===== src/rtl/logic_sched.sv =====
// logic_sched: round-robin scheduler sharing one accumulate/xor datapath
// between PAR_REQ_NUM requesters, one fixed-length burst per grant.
// Sequence per grant: IDLE -> CLEAR (datapath clear) -> STREAM (burst words,
// idle cycles masked to zero) -> DRAIN (datapath latency) -> RESP (hold result).
// Optional build macro: LOGIC_SCHED_TIMEOUT_EN adds a stall counter that
// aborts a stalled burst and returns its partial result with ob_rsp_err=1.
module logic_sched #(
    parameter int PAR_DATA_BITS = 8,
    parameter int PAR_REQ_NUM   = 4,
    parameter int PAR_BURST_LEN = 4,
    parameter int PAR_DP_LAT    = 1,
    parameter int PAR_TIMEOUT   = 16,
    localparam int ID_W = (PAR_REQ_NUM > 1) ? $clog2(PAR_REQ_NUM) : 1
) (
    input  logic                                 ib_clk,
    input  logic                                 ib_rst,
    input  logic [PAR_REQ_NUM-1:0]               ivG_req_valid,
    input  logic [PAR_REQ_NUM*PAR_DATA_BITS-1:0] ivG_req_data,
    output logic [PAR_REQ_NUM-1:0]               ovG_req_ready,
    output logic                                 ob_dp_rst,
    output logic [PAR_DATA_BITS-1:0]             ovG_dp_data,
    input  logic [PAR_DATA_BITS-1:0]             ivG_dp_data,
    output logic                                 ob_rsp_valid,
    input  logic                                 ib_rsp_ready,
    output logic [ID_W-1:0]                      ovG_rsp_id,
    output logic [PAR_DATA_BITS-1:0]             ovG_rsp_data,
    output logic                                 ob_rsp_err
);

    localparam int WC_W = $clog2(PAR_BURST_LEN + 1);
    localparam int LC_W = $clog2(PAR_DP_LAT + 1);

    localparam logic [2:0] S_IDLE   = 3'd0;
    localparam logic [2:0] S_CLEAR  = 3'd1;
    localparam logic [2:0] S_STREAM = 3'd2;
    localparam logic [2:0] S_DRAIN  = 3'd3;
    localparam logic [2:0] S_RESP   = 3'd4;

    logic [2:0]               state_q, state_d;
    logic [ID_W-1:0]          grant_q, grant_d;
    logic [ID_W-1:0]          last_q, last_d;
    logic [WC_W-1:0]          wcnt_q, wcnt_d;
    logic [LC_W-1:0]          lcnt_q, lcnt_d;
    logic                     rsp_valid_q, rsp_valid_d;
    logic [ID_W-1:0]          rsp_id_q, rsp_id_d;
    logic [PAR_DATA_BITS-1:0] rsp_data_q, rsp_data_d;

    logic                     pick_found;
    logic [ID_W-1:0]          pick_id;
    logic [ID_W-1:0]          scan_idx;
    logic                     in_stream;
    logic                     gvalid;
    logic [PAR_DATA_BITS-1:0] gdata;
    logic                     accept;

`ifdef LOGIC_SCHED_TIMEOUT_EN
    localparam int TO_W = $clog2(PAR_TIMEOUT + 1);
    logic [TO_W-1:0] stall_q, stall_d;
    logic            abort_q, abort_d;
    logic            rsp_err_q, rsp_err_d;
`endif

    // Round-robin pick: first valid requester after the last served one.
    always_comb begin
        pick_found = 1'b0;
        pick_id    = '0;
        scan_idx   = '0;
        for (int k = 1; k <= PAR_REQ_NUM; k++) begin
            scan_idx = ID_W'((int'(last_q) + k) % PAR_REQ_NUM);
            if (!pick_found && ivG_req_valid[scan_idx]) begin
                pick_found = 1'b1;
                pick_id    = scan_idx;
            end
        end
    end

    // Datapath and requester handshake; the datapath adds every cycle so
    // anything other than an accepted word must be driven as zero.
    always_comb begin
        in_stream     = (state_q == S_STREAM);
        gvalid        = ivG_req_valid[grant_q];
        gdata         = ivG_req_data[int'(grant_q)*PAR_DATA_BITS +: PAR_DATA_BITS];
        accept        = in_stream && gvalid;
        ovG_dp_data   = accept ? gdata : '0;
        ovG_req_ready = '0;
        if (in_stream) ovG_req_ready[grant_q] = 1'b1;
        ob_dp_rst     = ib_rst || (state_q == S_CLEAR);
    end

    // Controller next-state: grant, clear, stream, drain latency, hold response.
    always_comb begin
        state_d     = state_q;
        grant_d     = grant_q;
        last_d      = last_q;
        wcnt_d      = wcnt_q;
        lcnt_d      = lcnt_q;
        rsp_valid_d = rsp_valid_q;
        rsp_id_d    = rsp_id_q;
        rsp_data_d  = rsp_data_q;
`ifdef LOGIC_SCHED_TIMEOUT_EN
        stall_d     = stall_q;
        abort_d     = abort_q;
        rsp_err_d   = rsp_err_q;
`endif
        case (state_q)
            S_IDLE: begin
                if (pick_found) begin
                    grant_d = pick_id;
                    state_d = S_CLEAR;
                end
            end
            S_CLEAR: begin
                wcnt_d  = '0;
                state_d = S_STREAM;
`ifdef LOGIC_SCHED_TIMEOUT_EN
                stall_d = '0;
                abort_d = 1'b0;
`endif
            end
            S_STREAM: begin
                if (accept) begin
`ifdef LOGIC_SCHED_TIMEOUT_EN
                    stall_d = '0;
`endif
                    if (wcnt_q == WC_W'(PAR_BURST_LEN - 1)) begin
                        wcnt_d  = '0;
                        lcnt_d  = '0;
                        state_d = S_DRAIN;
                    end else begin
                        wcnt_d = wcnt_q + 1'b1;
                    end
                end
`ifdef LOGIC_SCHED_TIMEOUT_EN
                else if (stall_q == TO_W'(PAR_TIMEOUT - 1)) begin
                    // Stalled too long: drain what has been accumulated so far.
                    stall_d = '0;
                    abort_d = 1'b1;
                    lcnt_d  = '0;
                    state_d = S_DRAIN;
                end else begin
                    stall_d = stall_q + 1'b1;
                end
`endif
            end
            S_DRAIN: begin
                if (lcnt_q == LC_W'(PAR_DP_LAT - 1)) begin
                    lcnt_d      = '0;
                    rsp_valid_d = 1'b1;
                    rsp_id_d    = grant_q;
                    rsp_data_d  = ivG_dp_data;
`ifdef LOGIC_SCHED_TIMEOUT_EN
                    rsp_err_d   = abort_q;
`endif
                    state_d     = S_RESP;
                end else begin
                    lcnt_d = lcnt_q + 1'b1;
                end
            end
            S_RESP: begin
                if (ib_rsp_ready) begin
                    rsp_valid_d = 1'b0;
                    last_d      = grant_q;
`ifdef LOGIC_SCHED_TIMEOUT_EN
                    rsp_err_d   = 1'b0;
`endif
                    state_d     = S_IDLE;
                end
            end
            default: state_d = S_IDLE;
        endcase
    end

    // State registers; reset discards any burst in flight and restarts at requester 0.
    always_ff @(posedge ib_clk) begin
        if (ib_rst) begin
            state_q     <= S_IDLE;
            grant_q     <= '0;
            last_q      <= ID_W'(PAR_REQ_NUM - 1);
            wcnt_q      <= '0;
            lcnt_q      <= '0;
            rsp_valid_q <= 1'b0;
            rsp_id_q    <= '0;
            rsp_data_q  <= '0;
`ifdef LOGIC_SCHED_TIMEOUT_EN
            stall_q     <= '0;
            abort_q     <= 1'b0;
            rsp_err_q   <= 1'b0;
`endif
        end else begin
            state_q     <= state_d;
            grant_q     <= grant_d;
            last_q      <= last_d;
            wcnt_q      <= wcnt_d;
            lcnt_q      <= lcnt_d;
            rsp_valid_q <= rsp_valid_d;
            rsp_id_q    <= rsp_id_d;
            rsp_data_q  <= rsp_data_d;
`ifdef LOGIC_SCHED_TIMEOUT_EN
            stall_q     <= stall_d;
            abort_q     <= abort_d;
            rsp_err_q   <= rsp_err_d;
`endif
        end
    end

    assign ob_rsp_valid = rsp_valid_q;
    assign ovG_rsp_id   = rsp_id_q;
    assign ovG_rsp_data = rsp_data_q;
`ifdef LOGIC_SCHED_TIMEOUT_EN
    assign ob_rsp_err   = rsp_err_q;
`else
    assign ob_rsp_err   = 1'b0;
`endif

endmodule


===== config.mk =====
export PLATFORM = asap7
export DESIGN_NAME = logic_sched
export DESIGN_NICKNAME = d
export VERILOG_FILES = /design/src/rtl/logic_sched.sv
export SDC_FILE = /design/constraint.sdc
export NUM_CORES = 1
export LEC_CHECK = 0
export ABC_CLOCK_PERIOD_IN_PS = 1050
export BUFFER_PORTS_ARGS = -buffer_cell BUFx2_ASAP7_75t_R
export CAP_MARGIN = 40
export CORE_MARGIN = 1.2
export CORE_UTILIZATION = 30
export CORNER = WC
export DETAILED_ROUTE_END_ITERATION = 16
export SLEW_MARGIN = 0
export SYNTH_ARGS = -nofsm -noshare
export SYNTH_HDL_FRONTEND = slang
export SYNTH_SLANG_ARGS = --single-unit

===== constraint.sdc =====
# times in ps, capacitances in fF
create_clock -name ib_clk -period 1050 [get_ports ib_clk]
set_clock_uncertainty 5 [all_clocks]
set_input_delay 52.5 -clock ib_clk [delete_from_list [all_inputs] [get_ports ib_clk]]
set_output_delay 52.5 -clock ib_clk [all_outputs]
set_load 0.5 [all_outputs]

==> impl_metrics.env, run 1 <==
export IMPL_routed_wl_m4_um=31
export IMPL_finalWorstSetupSlack_ps=447
export IMPL_placedCellCount=312
export IMPL_layout_cells_non_filler=317
export IMPL_seq_area_frac_synth_pct=26.9
export IMPL_yosysMostFrequentCell="INVx1"
export IMPL_status="finished clean"
export IMPL_peakVddDrop_mv=0.592
export IMPL_synth_adder_area_share_pct=0
export IMPL_synth_comb_area_leader="simple AND/OR/NAND/NOR gates"
export IMPL_globalplace_congestion=0.557
export IMPL_grt_pass1_vias=1836
export IMPL_start_kind="flop"
export IMPL_maxSlewViolCount=0
export IMPL_crit_fanout=25
export IMPL_path_clk_slew_ps=55
export IMPL_netlist_area_leader_share_pct=26.9
export IMPL_synth_area_sq_um=22.8
export IMPL_ys_top_cells_by_count="INVx1 (24), OA211x2 (23), AO21x1 (22)"
export IMPL_dieWidth_um=11.1
export IMPL_period_minus_slack_ps=603
export IMPL_wl_per_cell_um=1.63
export IMPL_clockBufferDepth=2
export IMPL_first_pass_iters=2
export IMPL_syn_num_nets=255
export IMPL_cts_buffers=3
export IMPL_slew_headroom_pct=19.2
export IMPL_cap_violations=0
export IMPL_synth_compound_area_share_pct=26.7
export IMPL_netlist_instances=208
export IMPL_start_util_pct=31.5
export IMPL_reg2regPathDepth=5
export IMPL_vias=1821
export IMPL_power_density_mw_per_mm2=2560
export IMPL_r2r_start="grant_q[1]"
export IMPL_avgSynthCellArea_sq_um=0.110
export IMPL_grt_max_degree=26
export IMPL_cts_tree="done"
export IMPL_cp_cell_sequence="INVx2 > AO21x1 > OR2x2 > OA211x2 > BUFx2"
export IMPL_crit_type="flop to output pin"
export IMPL_finalSetupViolations=0
export IMPL_hold_viol_final=0
export IMPL_track_usage_pct=5.09
export IMPL_endpoint="ovG_dp_data[4]"
export IMPL_rsz0062_at_grt="no"
export IMPL_max_stage_delay_ps=195
export IMPL_synth_top_flop_cell="DFFHQNx1"
export IMPL_dp_hpwl_um=417
export IMPL_reg2reg_setup_slack_ps=580
export IMPL_remaining_drc_errors=0
export IMPL_cts_root_buf="BUFx2"
export IMPL_drive_gt1_share_pct=54.9
export IMPL_viasPerCell=5.74
export IMPL_clkSinkCount=21
export IMPL_rr_endpoint="wcnt_q[0]"
export IMPL_cts_resized_gates=0
export IMPL_cp_end_kind="output pin"
export IMPL_grt_ovfl_total=0
export IMPL_wl_m3_um=234
export IMPL_fillers=398
export IMPL_ff_latch_area_sq_um=6.12
export IMPL_syn_to_final_growth_pct=21.3
export IMPL_pin_count=72
export IMPL_cts_setup_buffers=0
export IMPL_antenna_cells=0
export IMPL_period_share_pct=57.4
export IMPL_crit_slowest_cell="DFFHQNx1"
export IMPL_drt_iter0_markers=54
export IMPL_synth_xor_xnor_area_share_pct=0.703
export IMPL_multi_input_area_sq_um=13.0
export IMPL_critPathRequiredTime_ps=993
export IMPL_dpl_worst_slack_ps=529
export IMPL_netlist_top_cells_area="DFFHQNx1 (27%), OA211x2 (12%), AO21x1 (8.4%)"
export IMPL_ys_warn_count=1
export IMPL_drt_m2_wl_um=183
export IMPL_port_buffers=70
export IMPL_setup_worst_path_start="grant_q[0]"
export IMPL_power_leakage_uw=0.352
export IMPL_hp_class="primary input to flop"
export IMPL_yosysUniqueCellTypes=24
export IMPL_cp_data_arrival_time_ps=546
export IMPL_wl_um=517
export IMPL_async_reset_ff_share_pct=0
export IMPL_grt_pass1_wl_um=819
export IMPL_whs_ps=11.6
export IMPL_cts_htree_levels=1
export IMPL_final_nets=303
export IMPL_post_route_util_pct=38.2
export IMPL_worstSkewPairLatency_ps=70
export IMPL_core_area_sq_um=72.3
export IMPL_worst_pin_slew_ps=258
export IMPL_setup_tns_ps=0
export IMPL_die_area_sq_um=124
export IMPL_fmax_mhz=1660
export IMPL_holdBufCountCts=1
export IMPL_rows=31
export IMPL_synth_simple_area_share_pct=29.5
export IMPL_synth_top_cell_by_area="DFFHQNx1"
export IMPL_ant_nets=0
export IMPL_synth_seq_cells=21
export IMPL_die_height_um=11.1
how the worst min path moves through the flow:
stage	startpoint	to	slack (ps)	cells after the start
after CTS	ib_rsp_ready	state_q[2]	9	3
final	ib_rsp_ready	state_q[2]	12	3
after floorplan	ib_rst	state_q[2]	39	1
after detailed placement	ib_rst	state_q[2]	81	2
after global routing	ib_rsp_ready	state_q[2]	7	3
after global placement	ib_rst	state_q[2]	82	2
critical path, delay by kind of cell, from the launching register on:
kind | cells | cell delay [ps]
buf+inv | 2 | 136
flops | 1 | 195
compound gates | 2 | 107
simple gates | 1 | 35
cells in the final DEF (no fill, tap or decap), types with 2 or more instances in the layout:
| master | count |
|---|---|
| INVx1 | 24 |
| NOR2x1 | 2 |
| AO21x1 | 22 |
| OR2x2 | 9 |
| AND2x2 | 21 |
| NAND2x1 | 21 |
| DFFHQNx1 | 21 |
| OR3x1 | 4 |
| AND3x1 | 9 |
| OA21x2 | 6 |
| INVx2 | 2 |
| BUFx2 | 76 |
| AO221x1 | 4 |
| AND4x1 | 4 |
| OA211x2 | 23 |
per-stage QoR:
| step | power, uW | area, sq um |
|---|---|---|
| after detailed placement | 63.2 | 27.3 |
| after global routing | 74.2 | 27.7 |
| after CTS | 71.4 | 27.7 |
| after floorplan | 59.6 | 22.8 |
| final | 70.8 | 27.7 |
| after global placement | 63.1 | 27.3 |
state kept, by name, indices dropped and copies added, names as in the netlist:
| signal | flops |
|---|---|
| ob_rsp_valid | 1 |
| state_q | 3 |
| grant_q | 2 |
| ovG_rsp_id | 2 |
| ovG_rsp_data | 8 |
| wcnt_q | 3 |
| last_q | 2 |
layout make-up:
| class | instances | area share [%] |
|---|---|---|
| timing repair buffer | 72 | 19.0 |
| tap | 62 | 6.54 |
| clock buffer | 4 | 1.05 |
| multi-input combinational | 131 | 46.9 |
| sequential | 21 | 22.1 |
| inverter | 26 | 4.22 |
| tie | 1 | 0.158 |
logic make-up (layout without fill, tap and decap cells):
kind of cell	after synthesis	in the layout
and+or+nand+nor	73	73
AOI/OAI and AO/OA	57	57
buffers and inverters	55	102
DFF	21	21
other	1	1
xor gates and xnor gates	1	1
layer usage:
layer | track usage (%) | vias up | share of wire (%)
M4 | 1.82 | 63 | 6.0
M5 | 3.70 | 0 | 13
M3 | 9.81 | 90 | 45
M7 | 0 | - | 0
M6 | 0 | 0 | 0
M2 | 9.69 | 896 | 35
M1 | - | 772 | -
power breakdown:
group / switching, uW / internal, uW / total, uW
Combinational: 13.8 / 19.6 / 33.6
Sequential: 5.02 / 23.4 / 28.5
Clock: 5.69 / 3.03 / 8.72
Total: 24.5 / 46.0 / 70.8
Power figures use the tool's default switching activity.
==> inputs of run 2 (changes only) <==
- ABC_CLOCK_PERIOD_IN_PS: 1050 -> 525
- clock period: 1050 -> 525 ps (I/O delays scaled with it)
==> run 2 against run 1 <==
  * Setup slack got worse by 430 ps
  * Combinational power grew 110%
  * Die area did not move
  * Clock power rose by 98%
  * First-iteration DRC count shrank 13%
  * Cell count rose by 4.7%
  * Global-route usage hardly changed
  * Power rose by 100%
  * Sequential cell count stayed put
  * Sequential share of layout area decreased by 0.86 points
  * Non-clock buffer count is 15 higher
  * Critical path type unchanged
==> impl_metrics.env, run 2 (synthesis gave the netlist of run 1 again) <==
export IMPL_status="finished clean"
export IMPL_cts_root_buf="BUFx2"
export IMPL_path_clk_slew_ps=56
export IMPL_cts_buffers=3
export IMPL_cts_setup_buffers=0
export IMPL_die_area_sq_um=124
export IMPL_worst_pin_slew_ps=154
export IMPL_final_nets=318
export IMPL_clockBufferDepth=2
export IMPL_worstSkewPairLatency_ps=70
export IMPL_power_leakage_uw=0.371
export IMPL_antenna_cells=0
export IMPL_final_cell_mix="BUFx2 (90), INVx1 (24), OA211x2 (23), AO21x1 (22)"
export IMPL_grt_ovfl_total=0
export IMPL_first_pass_iters=2
export IMPL_maxSlewViolCount=0
export IMPL_wl_per_cell_um=1.58
export IMPL_critPathRequiredTime_ps=494
export IMPL_period_minus_slack_ps=504
export IMPL_drt_m2_wl_um=188
export IMPL_viasPerCell=5.84
export IMPL_grt_pass1_vias=1869
export IMPL_syn_to_final_growth_pct=26.5
export IMPL_hold_viol_final=0
export IMPL_routed_wl_m4_um=36
export IMPL_cp_data_arrival_time_ps=473
export IMPL_slew_headroom_pct=51.8
export IMPL_core_area_sq_um=72.3
export IMPL_grt_pass1_wl_um=821
export IMPL_start_util_pct=31.5
export IMPL_pin_count=72
export IMPL_layout_cells_non_filler=332
export IMPL_clkSinkCount=21
export IMPL_placedCellCount=315
export IMPL_power_density_mw_per_mm2=4990
export IMPL_drive_gt1_share_pct=57.8
export IMPL_hp_class="primary input to flop"
export IMPL_cts_tree="done"
export IMPL_cts_htree_levels=1
export IMPL_setup_tns_ps=0
export IMPL_port_buffers=70
export IMPL_start_kind="flop"
export IMPL_track_usage_pct=5.12
export IMPL_rows=31
export IMPL_rsz0062_at_grt="no"
export IMPL_whs_ps=5.44
export IMPL_final_common_cell="BUFx2"
export IMPL_top_layer="M5"
export IMPL_dieWidth_um=11.1
export IMPL_dp_hpwl_um=416
export IMPL_fmax_mhz=1980
export IMPL_peakVddDrop_mv=1.10
export IMPL_crit_type="flop to output pin"
export IMPL_ant_nets=0
export IMPL_period_share_pct=96.1
export IMPL_design_area_sq_um=28.8
export IMPL_wl_um=526
export IMPL_grt_max_degree=20
export IMPL_globalplace_congestion=0.552
export IMPL_cap_violations=0
export IMPL_finalSetupViolations=0
export IMPL_crit_fanout=14
export IMPL_cp_end_kind="output pin"
export IMPL_wl_m3_um=235
export IMPL_remaining_drc_errors=0
export IMPL_die_height_um=11.1
export IMPL_largest_reg_flops=8
export IMPL_drt_iter0_markers=47
export IMPL_place_area_sq_um=27.6
export IMPL_vias=1938
run 2: changes by cell type in the layout (fill, tap and decap cells not counted), sizes merged:
cell	delta
BUF	+15
run 2: cell type report:
cell class / count / area [sq um]
timing repair buffer: 87 / 6.42
inverter: 26 / 1.17
clock buffer: 4 / 0.292
multi-input combinational: 131 / 13.0
tie: 1 / 0.0437
sequential: 21 / 6.14
tap: 62 / 1.81
fill: 390 / 43.5
run 2: repair_timing:
| item | CTS | global route |
|---|---|---|
| setup endpoints to repair | 0 | 8 |
| endpoints found under the hold margin | 13 | 1 |
| gates resized for setup | 0 | 1 |
| hold buffers | 12 | 1 |
run 2: final timing paths:
kind | to | start | cells past startpoint | slack (ps)
worst min register to register | wcnt_q[2] | wcnt_q[2] | 2 | 90
worst min-delay path | grant_q[0] | ivG_req_valid[2] | 3 | 5
worst max-delay path | ovG_dp_data[5] | grant_q[0] | 6 | 21
worst max register to register | ovG_rsp_data[0] | state_q[2] | 5 | 133
run 2: per-layer routing:
layer	GRT usage (%)	vias to the layer above
M7	0	-
M4	1.62	65
M3	9.29	112
M2	10.4	959
M5	3.94	0
M1	-	802
M6	0	0
run 2: report_power, final:
part | total, uW | internal [uW] | switching (uW)
combinational | 72.2 | 41.0 | 30.9
clock | 17.3 | 6.05 | 11.3
sequential | 54.5 | 47.0 | 7.48
run 2: per-stage QoR:
step	util, %	power, uW	setup slack, ps
5_1_grt	39.9	151	2.37
4_1_cts	39.8	145	7.91
6_report	39.9	144	20.6
3_5_place_dp	38.1	127	96.7
2_1_floorplan	-	119	162
3_3_place_gp	38.1	127	102
run 2: worst max-delay path, stage by stage, from the launching register on:
cell      delay (ps)
DFFHQNx2         142
BUFx2             69
AND2x2            42
AO21x1            33
OR2x2             34
OA211x2           51
BUFx2             31
==> inputs of run 3 (changes only) <==
- CORE_UTILIZATION: 30 -> 45
- PLACE_DENSITY: default -> 0.78
==> run 3 against run 2 <==
  * Via count down 2.7%
  * Sequential power down 2%
  * Setup slack better by 5.8 ps
  * Register-to-register slack worse by 2 ps
  * Highest routed layer unchanged
  * Power up 2.7%
  * First-iteration DRC count up 30%
  * Cell count down 4.2%
  * Die area down 27%
  * Maximum frequency up 1.2%
  * Final area down 1.5%
  * Clock power up 30%
==> impl_metrics.env, run 3 (synthesis gave the netlist of run 1 again) <==
export IMPL_cts_htree_levels=1
export IMPL_viasPerCell=5.93
export IMPL_period_minus_slack_ps=499
export IMPL_setup_tns_ps=0
export IMPL_whs_ps=5.07
export IMPL_rows=25
export IMPL_power_density_mw_per_mm2=5210
export IMPL_reg2reg_setup_slack_ps=132
export IMPL_cp_data_arrival_time_ps=467
export IMPL_first_pass_iters=3
export IMPL_clockBufferDepth=2
export IMPL_finalSetupViolations=0
export IMPL_max_stage_delay_ps=83
export IMPL_dieWidth_um=9.52
export IMPL_remaining_drc_errors=0
export IMPL_rsz0062_at_grt="no"
export IMPL_start_util_pct=47.8
export IMPL_cts_buffers=3
export IMPL_port_buffers=70
export IMPL_drive_gt1_share_pct=57.1
export IMPL_syn_to_final_growth_pct=24.6
export IMPL_clkSinkCount=21
export IMPL_globalplace_congestion=0.518
export IMPL_power_leakage_uw=0.370
export IMPL_grt_pass1_wl_um=768
export IMPL_grt_pass1_vias=1816
export IMPL_path_clk_slew_ps=55
export IMPL_grt_max_degree=26
export IMPL_whs_endpoint="last_q[1]"
export IMPL_reg2regPathDepth=5
export IMPL_busiest_layer="M2"
export IMPL_die_area_sq_um=90.6
export IMPL_status="finished clean"
export IMPL_final_nets=316
export IMPL_grt_ovfl_total=0
export IMPL_cp_common_cell="BUFx2"
export IMPL_layout_cells_non_filler=318
export IMPL_peakVddDrop_mv=1.30
export IMPL_period_share_pct=95.0
export IMPL_cp_end_kind="output pin"
export IMPL_die_height_um=9.52
export IMPL_largest_reg_flops=8
export IMPL_slew_headroom_pct=53.4
export IMPL_final_cell_mix="BUFx2 (88), INVx1 (24), OA211x2 (23), AO21x1 (22)"
export IMPL_final_common_cell="BUFx2"
export IMPL_ant_nets=0
export IMPL_vias=1885
export IMPL_r2r_start="grant_q[1]"
export IMPL_cts_root_buf="BUFx2"
export IMPL_cpLargestDelayFamily="buffers and inverters"
export IMPL_wl_per_cell_um=1.52
export IMPL_worstSkewPairLatency_ps=72
export IMPL_critPathRequiredTime_ps=494
export IMPL_worst_pin_slew_ps=149
export IMPL_wl_um=482
export IMPL_pin_count=72
export IMPL_start_kind="flop"
export IMPL_antenna_cells=0
export IMPL_grt_util_m4_pct=2.47
export IMPL_drt_iter0_markers=61
export IMPL_dp_hpwl_um=384
export IMPL_hold_depth=3
export IMPL_fillers=280
export IMPL_fmax_mhz=2010
export IMPL_crit_slowest_cell="DFFHQNx1"
export IMPL_track_usage_pct=6.54
export IMPL_hold_viol_final=0
export IMPL_core_area_sq_um=47.7
export IMPL_min_from="ib_rst"
export IMPL_cp_num_buf_inv=3
export IMPL_hp_class="primary input to flop"
export IMPL_crit_type="flop to output pin"
export IMPL_maxSlewViolCount=0
export IMPL_global_route_usage_m2_pct=12.8
export IMPL_cts_tree="done"
export IMPL_cap_violations=0
export IMPL_crit_fanout=25
export IMPL_rr_endpoint="wcnt_q[0]"
export IMPL_placedCellCount=302
export IMPL_gr_usage_m3_pct=11.9
export IMPL_cp_cell_sequence="BUFx2 > INVx3 > AO21x1 > OR2x2 > OA211x2 > BUFx2"
-- run 3: area by class of cell --
type / count / area [sq um] / area share [%]
Inverter: 26 / 1.18 / 4.16
Tap cell: 50 / 1.46 / 5.13
Timing Repair Buffer: 85 / 6.20 / 21.8
Clock buffer: 4 / 0.423 / 1.49
Sequential cell: 21 / 6.12 / 21.6
Tie cell: 1 / 0.0437 / 0.154
Multi-Input combinational cell: 131 / 13.0 / 45.7
-- run 3: power breakdown --
group | leakage, uW | total, uW | switching (uW) | internal (uW)
clock | 0.00707 | 22.5 | 11.6 | 10.9
sequential | 0.0564 | 53.6 | 6.73 | 46.8
combinational | 0.306 | 71.9 | 31.1 | 40.5
total | 0.370 | 148 | 49.4 | 98.1
-- run 3: layer usage --
layer  wire, um  share of wire (%)
M4           34                7.1
M6            0                  0
M2          165                 34
M3          213                 44
M5           69                 14
M7            0                  0
-- run 3: stage by stage --
stage | utilization [%] | power (uW) | area [sq um] | setup slack (ps)
after detailed placement | 56.7 | 126 | 27.1 | 104
final | 59.5 | 148 | 28.4 | 26.5
after global routing | 59.5 | 154 | 28.4 | 4.34
after global placement | 56.7 | 126 | 27.1 | 107
after floorplan | - | 119 | 22.8 | 162
after CTS | 59.5 | 148 | 28.4 | 15.5
-- run 3: how the worst max path moves through the flow --
stage	startpoint	end	slack, ps	cells past startpoint
after floorplan	grant_q[0]	ovG_dp_data[0]	162	5
after global placement	grant_q[0]	ovG_dp_data[6]	107	6
after detailed placement	grant_q[0]	ovG_dp_data[7]	104	6
after CTS	grant_q[0]	ovG_dp_data[7]	15	6
after global routing	grant_q[0]	ovG_dp_data[7]	4	6
final	grant_q[0]	ovG_dp_data[7]	26	6
-- run 3: worst register-to-register path: cells and delay by family, from the launching register on --
kind	cells	stage delay [ps]
DFF	1	146
AOI/OAI and AO/OA	2	101
and+or+nand+nor	2	89
buffers and inverters	1	36
-- run 3: what timing repair did --
action	in CTS	in global routing
hold buffers	12	0
endpoints found under the setup margin	0	8
hold endpoints to repair	13	0
setup buffers	0	0
gates resized for setup	0	1
